==> config.mk <==
export PLATFORM = asap7
export DESIGN_NAME = im_arbiter
export DESIGN_NICKNAME = d
export VERILOG_FILES = /design/src/rtl/im_arbiter.sv
export SDC_FILE = /design/constraint.sdc
export NUM_CORES = 1
export LEC_CHECK = 0
export ABC_CLOCK_PERIOD_IN_PS = 223
export BUFFER_PORTS_ARGS = -buffer_cell BUFx4_ASAP7_75t_R
export CAP_MARGIN = 25
export CORE_MARGIN = 2
export CORE_UTILIZATION = 25
export CORNER = TC
export DETAILED_ROUTE_END_ITERATION = 12
export PLACE_DENSITY = 0.83
export SYNTH_ARGS = -nofsm -noshare
export SYNTH_HDL_FRONTEND = slang
export SYNTH_SLANG_ARGS = --single-unit
==> constraint.sdc <==
# times in ps, capacitances in fF
create_clock -name clk -period 223 [get_ports clk]
set_input_delay 0 -clock clk [delete_from_list [all_inputs] [get_ports clk]]
set_output_delay 0 -clock clk [all_outputs]
set_load 0.5 [all_outputs]
==> src/rtl/im_arbiter.sv <==
// im_arbiter: two-requester arbiter in front of a single-port instruction BRAM.
//
// Fetch port reads one 32-bit word. The result is returned one cycle after the grant.
// Loader port writes one 32-bit word. It is acknowledged in the grant cycle.
// When both ports request in the same cycle, a 1-bit round-robin pointer picks the winner.
// Addresses outside [BASE, BASE + 4*2^AW) or not word-aligned are faults:
//   - a faulting fetch returns f_err with f_instr = 0;
//   - a faulting load returns ld_err;
//   - neither touches the BRAM.
//
// Ports:
//   clk, reset            clock, asynchronous active-high reset
//   f_req, f_addr         fetch request / byte address
//   f_ready               fetch accepted this cycle (combinational)
//   f_valid, f_instr,     fetch result one cycle after grant (registered flags)
//   f_err
//   ld_req, ld_addr,      loader write request / byte address / data
//   ld_wdata
//   ld_ack, ld_err        loader accepted / accepted-with-fault (combinational)
//   bram_we, bram_addr,   BRAM byte enables, word address, write data
//   bram_din
//   bram_dout             BRAM read data, one-cycle synchronous latency
module im_arbiter #(
    parameter logic [31:0] BASE = 32'h0000_3000,
    parameter int unsigned AW   = 11
) (
    input  logic          clk,
    input  logic          reset,
    input  logic          f_req,
    input  logic [31:0]   f_addr,
    output logic          f_ready,
    output logic          f_valid,
    output logic [31:0]   f_instr,
    output logic          f_err,
    input  logic          ld_req,
    input  logic [31:0]   ld_addr,
    input  logic [31:0]   ld_wdata,
    output logic          ld_ack,
    output logic          ld_err,
    output logic [3:0]    bram_we,
    output logic [AW-1:0] bram_addr,
    output logic [31:0]   bram_din,
    input  logic [31:0]   bram_dout
);

    localparam int unsigned SpanBits = AW + 2;

    logic        prio_q, prio_d;      // 0: fetch wins contention, 1: loader wins
    logic        rd_pend_q, rd_pend_d;
    logic        err_pend_q, err_pend_d;

    logic [31:0] f_off, ld_off;
    logic        f_legal, ld_legal;
    logic        grant_f, grant_l;

    // Subtraction wraps, so addresses below BASE become huge offsets and fail the range test.
    assign f_off    = f_addr - BASE;
    assign ld_off   = ld_addr - BASE;
    assign f_legal  = ((f_off >> SpanBits) == 32'd0) && (f_addr[1:0] == 2'b00);
    assign ld_legal = ((ld_off >> SpanBits) == 32'd0) && (ld_addr[1:0] == 2'b00);

    always_comb begin
        grant_f = 1'b0;
        grant_l = 1'b0;
        if (f_req && ld_req) begin
            grant_f = ~prio_q;
            grant_l = prio_q;
        end else begin
            grant_f = f_req;
            grant_l = ld_req;
        end
    end

    always_comb begin
        bram_we    = 4'h0;
        bram_addr  = '0;
        bram_din   = 32'h0;
        f_ready    = grant_f;
        ld_ack     = grant_l;
        ld_err     = grant_l & ~ld_legal;
        prio_d     = prio_q;
        rd_pend_d  = grant_f & f_legal;
        err_pend_d = grant_f & ~f_legal;

        if (grant_f) begin
            prio_d = 1'b1;
            if (f_legal) begin
                bram_addr = f_off[AW+1:2];
            end
        end else if (grant_l) begin
            prio_d = 1'b0;
            if (ld_legal) begin
                bram_we   = 4'hF;
                bram_addr = ld_off[AW+1:2];
                bram_din  = ld_wdata;
            end
        end
    end

    always_ff @(posedge clk or posedge reset) begin
        if (reset) begin
            prio_q     <= 1'b0;
            rd_pend_q  <= 1'b0;
            err_pend_q <= 1'b0;
        end else begin
            prio_q     <= prio_d;
            rd_pend_q  <= rd_pend_d;
            err_pend_q <= err_pend_d;
        end
    end

    // Result outputs decode only registered flags.
    // Read data passes straight through from the BRAM's registered output.
    assign f_valid = rd_pend_q | err_pend_q;
    assign f_err   = err_pend_q;
    assign f_instr = rd_pend_q ? bram_dout : 32'h0;

endmodule

==> impl_metrics.env, run 1 <==
export IMPL_status="finished with violations"
export IMPL_violations="setup timing"
export IMPL_max_freq_mhz=3857
export IMPL_fin_worst_skew_ps=1.809
export IMPL_wl_m4_um=171
export IMPL_placeableCoreArea_sq_um=62.15
export IMPL_start_util_pct=25.92
export IMPL_slew_viol_final=0
export IMPL_r2r_slack_ps=30
export IMPL_route_m3_wl_um=455
export IMPL_syn_to_final_growth_pct=161.4
export IMPL_synth_cells=161
export IMPL_dp_hpwl_um=975.2
export IMPL_drtIter0Drc=120
export IMPL_worstSetupPathType="register to output port"
export IMPL_layout_setup_ws_ps=-36.24
export IMPL_cp_max_fo=6
export IMPL_worstHoldPathType="input port to asynchronous set/reset pin"
export IMPL_syn_area_per_cell_sq_um=0.1001
export IMPL_synth_top_area_share_pct=19.00
export IMPL_synth_top_area_cell="AND3x1"
export IMPL_final_cell_area_sq_um=42.12
export IMPL_fin_nets=519
export IMPL_cts_root_buf="BUFx2"
export IMPL_rows=29
export IMPL_startpoint_type="register"
export IMPL_yosysMostFrequentCell="AND3x1"
export IMPL_synth_flop_cell="DFFASRHQNx1"
export IMPL_cts_buffers=3
export IMPL_antennaDiodeCount=0
export IMPL_grt_max_degree=33
export IMPL_grt_pass1_wl_um=1597
export IMPL_routed_top_layer="M5"
export IMPL_io_buffers=215
export IMPL_drive_above_1_share_pct=76.42
export IMPL_clk_path_buf_depth=2
export IMPL_seqCellArea_sq_um=1.137
export IMPL_grt_overflow=0
export IMPL_drc=0
export IMPL_htree_levels=1
export IMPL_synth_common_cells="AND3x1, AND2x2, AND4x1, BUFx2, AO33x2"
export IMPL_async_reset_ff_share_pct=100.0
export IMPL_arrival_ps=259
export IMPL_gp_congestion=0.5776
export IMPL_wl_m2_um=296
export IMPL_netlist_area_sq_um=16.11
export IMPL_min_period_over_period_pct=116.3
export IMPL_ant_nets=0
export IMPL_cts_sinks=3
export IMPL_clk_latency_ps=35
export IMPL_powerDensity_nw_per_um2=3360
export IMPL_dp_cells=429
export IMPL_cap_violations=0
export IMPL_dieArea_sq_um=144.6
export IMPL_synth_seq_cells=3
export IMPL_setup_viol=47
export IMPL_yosys_cell_types_count=23
export IMPL_rsz0062_at_grt="true"
export IMPL_post_dp_cell_area_sq_um=39.63
export IMPL_period_minus_slack_ps=259.2
export IMPL_yosysWarnings=1
export IMPL_layoutNonFillerInstCount=444
export IMPL_grtUsageTotal_pct=8.730
export IMPL_multi_input_area_sq_um=12.82
export IMPL_critical_path_required_ps=223
export IMPL_relSlewSlack_pct=74.12
export IMPL_vdd_drop_max_uv=944.9
export IMPL_firstDrtPassIters=2
export IMPL_fp_dieW_um=12.03
export IMPL_ys_seq_area_share_pct=7.059
export IMPL_cts_tree="built"
export IMPL_nFillCells=338
export IMPL_ioPinCount=216
export IMPL_worstMarginPinSlew_ps=82.82
export IMPL_clk_pin_slew_ps=10
export IMPL_grt_pass1_vias=2696
export IMPL_totalWireLength_um=1116
export IMPL_avgRoutedWirePerCell_um=2.514
export IMPL_p_leak_nw=56.28
export IMPL_pre_cts_ws_ps=-2.617
export IMPL_critical_path_endpoint_type="output port"
export IMPL_vias_per_cell=6.128
export IMPL_die_height_um=12.03
export IMPL_synthTopCellsByArea="AND3x1, AND2x2, AND4x1, AO33x2, BUFx2"
export IMPL_r2r_cells=6
export IMPL_hold_viol=0
export IMPL_vias=2721
per-layer routing:
metal,GRT usage [%],vias to the layer above
M4,6.449,143
M2,13.34,1236
M1,-,1053
M6,0,0
M7,0,-
M5,8.313,0
M3,15.61,289
worst paths after layout:
check,endpoint,from
worst max-delay path,bram_din[7],prio_q
worst min-delay path,prio_q,reset
worst max register to register,rd_pend_q,prio_q
worst min register to register,prio_q,prio_q
max in group asynchronous,f_err,reset
min in group clk,prio_q,ld_req
state kept, by name, indices dropped and copies added, names as in the netlist:
register / count
rd_pend_q: 1
prio_q: 1
f_err: 1
logic make-up (layout without fill, tap and decap cells):
group           count (synthesis)  count (layout)  share of synthesized area [%]
simple gates                  109             109                          63.53
buf+inv                        30             253                          13.85
compound gates                 18              18                          15.29
flops                           3               3                          7.059
other cells                     1               3                         0.2715
critical path: stages, from the launching register on:
cell         delay [ps]
DFFASRHQNx1          61
NAND2x1              20
AND4x1               36
OA21x2               33
BUFx3                27
AND3x1               28
BUFx4f               18
where the power goes:
group	switching (mW)	internal (mW)
combinational	0.0294	0.0717
clock	0.00868	0.0178
sequential	0.000865	0.0130
total	0.0389	0.103
cell usage in the layout (no fill, tap or decap), drive strengths merged:
| cell type | instances |
|---|---|
| AOI21 | 1 |
| OR5 | 4 |
| NOR2 | 4 |
| OA21 | 1 |
| OR4 | 4 |
| AND3 | 35 |
| AND4 | 22 |
| OR2 | 2 |
| AND2 | 34 |
| DFFASRHQN | 3 |
| TIEHI | 3 |
| OAI21 | 2 |
| NOR3 | 2 |
| AO32 | 1 |
| BUF | 244 |
| AO33 | 10 |
| INV | 9 |
| NAND2 | 2 |
| AOI221 | 1 |
| OA211 | 2 |
timing repair:
action,4_1_cts,5_1_grt
cloned,1,1
setup buffers,3,2
resized for setup,58,11
setup endpoints to repair,47,48
endpoints found under the hold margin,4,0
pin swaps,7,20
hold buffers,4,0
per-stage QoR:
stage	utilization, %	TNS (ps)	power [mW]	hold WS, ps
CTS	66.88	-1554	0.1388	7.945
global placement	63.76	0	0.1064	11.29
floorplan	-	-16.44	0.03384	-14.46
global route	67.77	-1898	0.1469	7.479
finish	67.77	-1480	0.1415	7.207
detailed placement	63.76	-51.13	0.1070	11.61
final cells by class:
| cell class | count | share of cell area (%) |
|---|---|---|
| clock buffers | 4 | 0.6923 |
| repair buffers | 240 | 60.89 |
| flip-flops and latches | 3 | 2.700 |
| multi-input cells | 127 | 30.43 |
| tie cells | 3 | 0.3115 |
| inverters | 9 | 0.9692 |
| well taps | 58 | 4.015 |
No activity file was read; power rests on OpenSTA's default activity.
==> run 2, diff against run 1 <==
--- a/config.mk
+++ b/config.mk
@@ -5,6 +5,7 @@
 export SDC_FILE = /design/constraint.sdc
 export NUM_CORES = 1
 export LEC_CHECK = 0
+export ABC_AREA = 1
 export ABC_CLOCK_PERIOD_IN_PS = 223
 export BUFFER_PORTS_ARGS = -buffer_cell BUFx4_ASAP7_75t_R
 export CAP_MARGIN = 25
@@ -12,7 +13,7 @@
 export CORE_UTILIZATION = 25
 export CORNER = TC
 export DETAILED_ROUTE_END_ITERATION = 12
-export PLACE_DENSITY = 0.83
+export PLACE_DENSITY = 0.76
 export SYNTH_ARGS = -nofsm -noshare
 export SYNTH_HDL_FRONTEND = slang
 export SYNTH_SLANG_ARGS = --single-unit
==> impl_metrics.env, run 2 <==
export IMPL_comb_power_share_pct=74.2
export IMPL_worstSetupPathType="register to output port"
export IMPL_synth_comb_area_leader="simple AND/OR/NAND/NOR gates"
export IMPL_power_mw=0.1581
export IMPL_cp_cell_sequence="INVx1, AO21x1, INVx2, BUFx6f, NAND3x2, NAND2x1, BUFx4f"
export IMPL_slew_viol_final=0
export IMPL_grt_max_degree=34
export IMPL_final_cell_mix="BUFx4, NOR2x1, INVx1"
export IMPL_totalWireLength_um=1046
export IMPL_synth_top_area_share_pct=22.80
export IMPL_final_cell_area_sq_um=47.34
export IMPL_fin_util_pct=58.92
export IMPL_die_height_um=13.10
export IMPL_rows=33
export IMPL_placeableCoreArea_sq_um=80.35
export IMPL_ioPinCount=216
export IMPL_grtUsageTotal_pct=7.211
export IMPL_avgRoutedWirePerCell_um=2.130
export IMPL_vias_per_cell=5.159
export IMPL_synth_flop_cell="DFFASRHQNx1"
export IMPL_ant_nets=0
export IMPL_startpoint_type="register"
export IMPL_period_minus_slack_ps=231.6
export IMPL_cts_buffers=3
export IMPL_yosysWarnings=1
export IMPL_clk_pin_slew_ps=11
export IMPL_p_clk_share_pct=17.1
export IMPL_gp_congestion=0.6359
export IMPL_firstDrtPassIters=2
export IMPL_status="finished with violations"
export IMPL_worstMarginPinSlew_ps=157.9
export IMPL_yosysMostFrequentCell="NOR2x1"
export IMPL_synth_xor_area_share_pct=0
export IMPL_crit_buf_inv=4
export IMPL_synthTopCellsByArea="NOR2x1, NAND3x1, AND3x1, INVx1, NAND2x1"
export IMPL_synth_seq_cells=3
export IMPL_dp_hpwl_um=950
export IMPL_p_leak_nw=55.90
export IMPL_p_sw_mw=0.05418
export IMPL_relSlewSlack_pct=50.67
export IMPL_netlist_area_sq_um=20.72
export IMPL_grt_overflow=0
export IMPL_synthAdderAreaFrac_pct=0
export IMPL_synth_cells=210
export IMPL_syn_to_final_growth_pct=128.5
export IMPL_min_period_over_period_pct=103.9
export IMPL_sequentialPowerShare_pct=8.7
export IMPL_post_dp_cell_area_sq_um=43.59
export IMPL_critical_path_endpoint_type="output port"
export IMPL_fp_dieW_um=13.10
export IMPL_drtIter0Drc=14
export IMPL_powerDensity_nw_per_um2=3339
export IMPL_hold_viol=0
export IMPL_switching_share_pct=34.27
export IMPL_worstHoldPathType="input port to register"
export IMPL_antennaDiodeCount=0
export IMPL_synth_compound_area_share_pct=4.082
export IMPL_synth_common_cells="NOR2x1, INVx1, AND3x1, NAND3x1, NAND2x1"
export IMPL_drive_above_1_share_pct=61.41
export IMPL_drc=0
export IMPL_setup_viol=40
export IMPL_syn_area_per_cell_sq_um=0.09866
export IMPL_yosys_cell_types_count=20
export IMPL_cts_tree="built"
export IMPL_slowest_stage="DFFASRHQNx1"
export IMPL_rsz0062_at_grt="true"
export IMPL_fin_nets=558
export IMPL_cpPeakStageDelay_ps=60
export IMPL_arrival_ps=232
export IMPL_ys_seq_area_share_pct=5.489
export IMPL_layout_setup_ws_ps=-8.633
export IMPL_async_reset_ff_share_pct=100.0
export IMPL_cap_violations=0
export IMPL_synthSimpleGateAreaFrac_pct=71.92
export IMPL_cpLargestDelayFamily="buffers and inverters"
export IMPL_cts_root_buf="BUFx2"
export IMPL_htree_levels=1
export IMPL_final_common_cell="BUFx4"
export IMPL_io_buffers=215
export IMPL_clk_path_buf_depth=2
export IMPL_vdd_drop_max_uv=863.1
export IMPL_grt_pass1_vias=2704
export IMPL_max_freq_mhz=4317
export IMPL_violations="setup timing"
export IMPL_critical_path_required_ps=223
export IMPL_cp_max_fo=6
export IMPL_grt_pass1_wl_um=1508
export IMPL_synth_top_area_cell="NOR2x1"
export IMPL_clk_latency_ps=35
export IMPL_dieArea_sq_um=171.7
export IMPL_p_int_mw=0.1038
export IMPL_cts_sinks=3
export IMPL_fin_worst_skew_ps=2.092
export IMPL_start_util_pct=25.78
export IMPL_vias=2533
==> run 2: changes by cell type after synthesis, sizes merged, moves of 2 or more <==
cell and delta:
AO33 -10, OR4 -4, AO21 +2, NAND3 +24, NOR2 +52, OR5 -4, OR2 -2, OA211 -2
AND4 -22, AND2 -33, AND3 -3, NAND2 +21, INV +33, BUF -3
==> run 2: stage by stage <==
stage	setup TNS (ps)	hold slack, ps	setup slack [ps]	cells
after floorplan	0	-14.46	16.54	212
after global placement	0	11.57	13.86	481
after detailed placement	0	11.76	9.456	481
after CTS	-182.9	1.040	-9.110	491
after global routing	-512.0	0.9196	-17.68	491
final	-147.1	1.220	-8.633	491
==> run 2: routing by layer <==
metal,vias up,share of wire [%],wire (um),track usage (%)
M3,267,33,341,11.19
M1,1051,-,-,-
M2,1147,29,299,11.93
M7,-,0,0,0
M6,0,0,0,0
M5,0,8.0,84,3.117
M4,68,31,321,10.28
==> run 2: worst paths after layout <==
check / startpoint / to / slack (ps) / cells after the start
max: prio_q / bram_addr[10] / -9 / 7
min: ld_req / prio_q / 1 / 3
max reg2reg: prio_q / rd_pend_q / 37 / 5
min reg2reg: prio_q / prio_q / 89 / 2
max in group asynchronous: reset / rd_pend_q / 199 / 4
min in group asynchronous: reset / prio_q / 8 / 4
==> run 2: logic make-up (layout without fill, tap and decap cells) <==
family,after synthesis,count (layout)
and+or+nand+nor,138,138
other,1,3
DFF,3,3
AOI/OAI and AO/OA,8,8
buffers and inverters,60,273
==> run 2: what timing repair did <==
action / in CTS / in global routing
cloned: 1 / 0
setup endpoints to repair: 48 / 48
setup buffers: 2 / 0
pin swaps: 23 / 9
gates resized for setup: 51 / 29
endpoints found under the hold margin: 4 / 0
hold buffers: 3 / 0
==> run 2: worst min-delay path, stage by stage <==
cell,delay (ps)
BUFx4,21
NOR2x1,9
AO21x1,19
==> run 2: area by class of cell <==
class | count | area, sq um
clock buffer | 4 | 0.2916
fill | 421 | 33.01
inverter | 42 | 1.881
multi-input combinational | 146 | 17.25
sequential | 3 | 1.137
tap | 66 | 1.925
tie | 3 | 0.1312
timing repair buffer | 227 | 24.73
==> run 2: power by group through the flow <==
stage | sequential (mW) | combinational (mW) | clock (mW)
2_1_floorplan | 0.0141 | 0.0309 | 0
4_1_cts | 0.0137 | 0.118 | 0.0272
5_1_grt | 0.0138 | 0.122 | 0.0290
3_3_place_gp | 0.0142 | 0.104 | 0
3_5_place_dp | 0.0143 | 0.105 | 0
6_report | 0.0137 | 0.117 | 0.0270
==> run 3, diff against run 2 <==
--- a/config.mk
+++ b/config.mk
@@ -14,6 +14,7 @@
 export CORNER = TC
 export DETAILED_ROUTE_END_ITERATION = 12
 export PLACE_DENSITY = 0.76
+export RECOVER_POWER = 50
 export SYNTH_ARGS = -nofsm -noshare
 export SYNTH_HDL_FRONTEND = slang
 export SYNTH_SLANG_ARGS = --single-unit
==> impl_metrics.env, run 3 (synthesis results as in run 2) <==
export IMPL_layout_setup_ws_ps=-8.633
export IMPL_violations="setup timing"
export IMPL_fin_worst_skew_ps=2.092
export IMPL_fp_dieW_um=13.10
export IMPL_clk_path_buf_depth=2
export IMPL_nFillCells=421
export IMPL_firstDrtPassIters=2
export IMPL_relSlewSlack_pct=50.67
export IMPL_final_common_cell="BUFx4"
export IMPL_clk_latency_ps=35
export IMPL_cp_cell_sequence="INVx1, AO21x1, INVx2, BUFx6f, NAND3x2, NAND2x1, BUFx4f"
export IMPL_critical_path_required_ps=223
export IMPL_slowest_stage="DFFASRHQNx1"
export IMPL_antennaDiodeCount=0
export IMPL_grtUsageTotal_pct=7.211
export IMPL_final_cell_area_sq_um=47.28
export IMPL_grt_pass1_wl_um=1508
export IMPL_drive_above_1_share_pct=61.41
export IMPL_avgRoutedWirePerCell_um=2.130
export IMPL_cts_tree="built"
export IMPL_final_cell_mix="BUFx4, NOR2x1, INVx1"
export IMPL_die_height_um=13.10
export IMPL_cpPeakStageDelay_ps=60
export IMPL_worstMarginPinSlew_ps=157.9
export IMPL_grt_max_degree=34
export IMPL_hold_viol=0
export IMPL_cpLargestDelayFamily="buffers and inverters"
export IMPL_post_dp_cell_area_sq_um=43.59
export IMPL_arrival_ps=232
export IMPL_setup_tns_ps=-147.1
export IMPL_startpoint_type="register"
export IMPL_totalWireLength_um=1046
export IMPL_io_buffers=215
export IMPL_min_period_over_period_pct=103.9
export IMPL_crit_buf_inv=4
export IMPL_rows=33
export IMPL_fin_nets=558
export IMPL_multi_input_area_sq_um=17.25
export IMPL_route_m3_wl_um=341
export IMPL_max_freq_mhz=4317
export IMPL_wl_m4_um=320
export IMPL_gp_congestion=0.6359
export IMPL_vias_per_cell=5.149
export IMPL_setup_viol=40
export IMPL_cap_violations=0
export IMPL_slew_viol_final=0
export IMPL_drtIter0Drc=21
export IMPL_status="finished with violations"
export IMPL_vdd_drop_max_uv=863.0
export IMPL_rsz0062_at_grt="true"
export IMPL_powerDensity_nw_per_um2=3343
export IMPL_clk_pin_slew_ps=11
export IMPL_vias=2528
export IMPL_htree_levels=1
export IMPL_power_mw=0.1581
export IMPL_cp_max_fo=6
export IMPL_cts_buffers=3
export IMPL_p_leak_nw=55.69
export IMPL_grt_overflow=0
export IMPL_period_minus_slack_ps=231.6
export IMPL_dieArea_sq_um=171.7
export IMPL_ant_nets=0
export IMPL_critical_path_endpoint_type="output port"
export IMPL_dp_hpwl_um=950
export IMPL_pre_cts_ws_ps=9.456
export IMPL_start_util_pct=25.78
export IMPL_cts_root_buf="BUFx2"
export IMPL_placeableCoreArea_sq_um=80.35
export IMPL_ioPinCount=216
export IMPL_seqCellArea_sq_um=1.137
export IMPL_drc=0
export IMPL_cts_sinks=3
export IMPL_worstHoldPathType="input port to register"
export IMPL_fin_util_pct=58.85
export IMPL_worstSetupPathType="register to output port"
export IMPL_syn_to_final_growth_pct=128.2
export IMPL_grt_pass1_vias=2704
export IMPL_wl_m2_um=300
==> run 3: cell types whose count changed in the layout (fill, tap and decap cells not counted) <==
| cell | change |
|---|---|
| BUFx3 | +1 |
| BUFx6f | -1 |
==> run 3: final timing paths <==
| kind | startpoint | to | slack, ps | cells past startpoint |
|---|---|---|---|---|
| setup / recovery | prio_q | bram_addr[10] | -9 | 7 |
| hold / removal | ld_req | prio_q | 1 | 3 |
| setup reg to reg | prio_q | rd_pend_q | 37 | 5 |
| hold reg to reg | prio_q | prio_q | 89 | 2 |
| max in group asynchronous | reset | rd_pend_q | 199 | 4 |
| min in group asynchronous | reset | prio_q | 8 | 4 |
==> run 3: worst min-delay path: stages <==
cell and delay, ps:
BUFx4 21, NOR2x1 9, AO21x1 19
==> run 3: repair_timing <==
action                                 CTS  global route
endpoints found under the hold margin    4             0
resized for setup                       51            29
hold buffers                             3             0
setup endpoints to repair               48            48
setup buffers                            2             0
cloned                                   1             0
pin swaps                               23             9
==> run 3: report_power, final <==
part           internal (mW)  switching (mW)
sequential            0.0130        0.000761
clock                 0.0179         0.00917
combinational         0.0730          0.0442
==> run 3: final cells by class <==
class	instances	share of cell area [%]
tie cells	3	0.2775
inverters	42	3.978
repair buffers	227	52.17
multi-input cells	146	36.48
well taps	66	4.070
flip-flops and latches	3	2.405
clock buffers	4	0.6167
==> run 3: per-layer routing <==
metal	part of all wire (%)	global-route usage, %
M2	29	11.93
M5	8.0	3.117
M7	0	0
M4	31	10.28
M3	33	11.19
M6	0	0
==> run 3: metrics by stage <==
stage	cells	hold slack, ps
2_1_floorplan	212	-14.46
3_3_place_gp	481	11.57
3_5_place_dp	481	11.76
4_1_cts	491	1.040
5_1_grt	491	0.9196
6_report	491	1.220
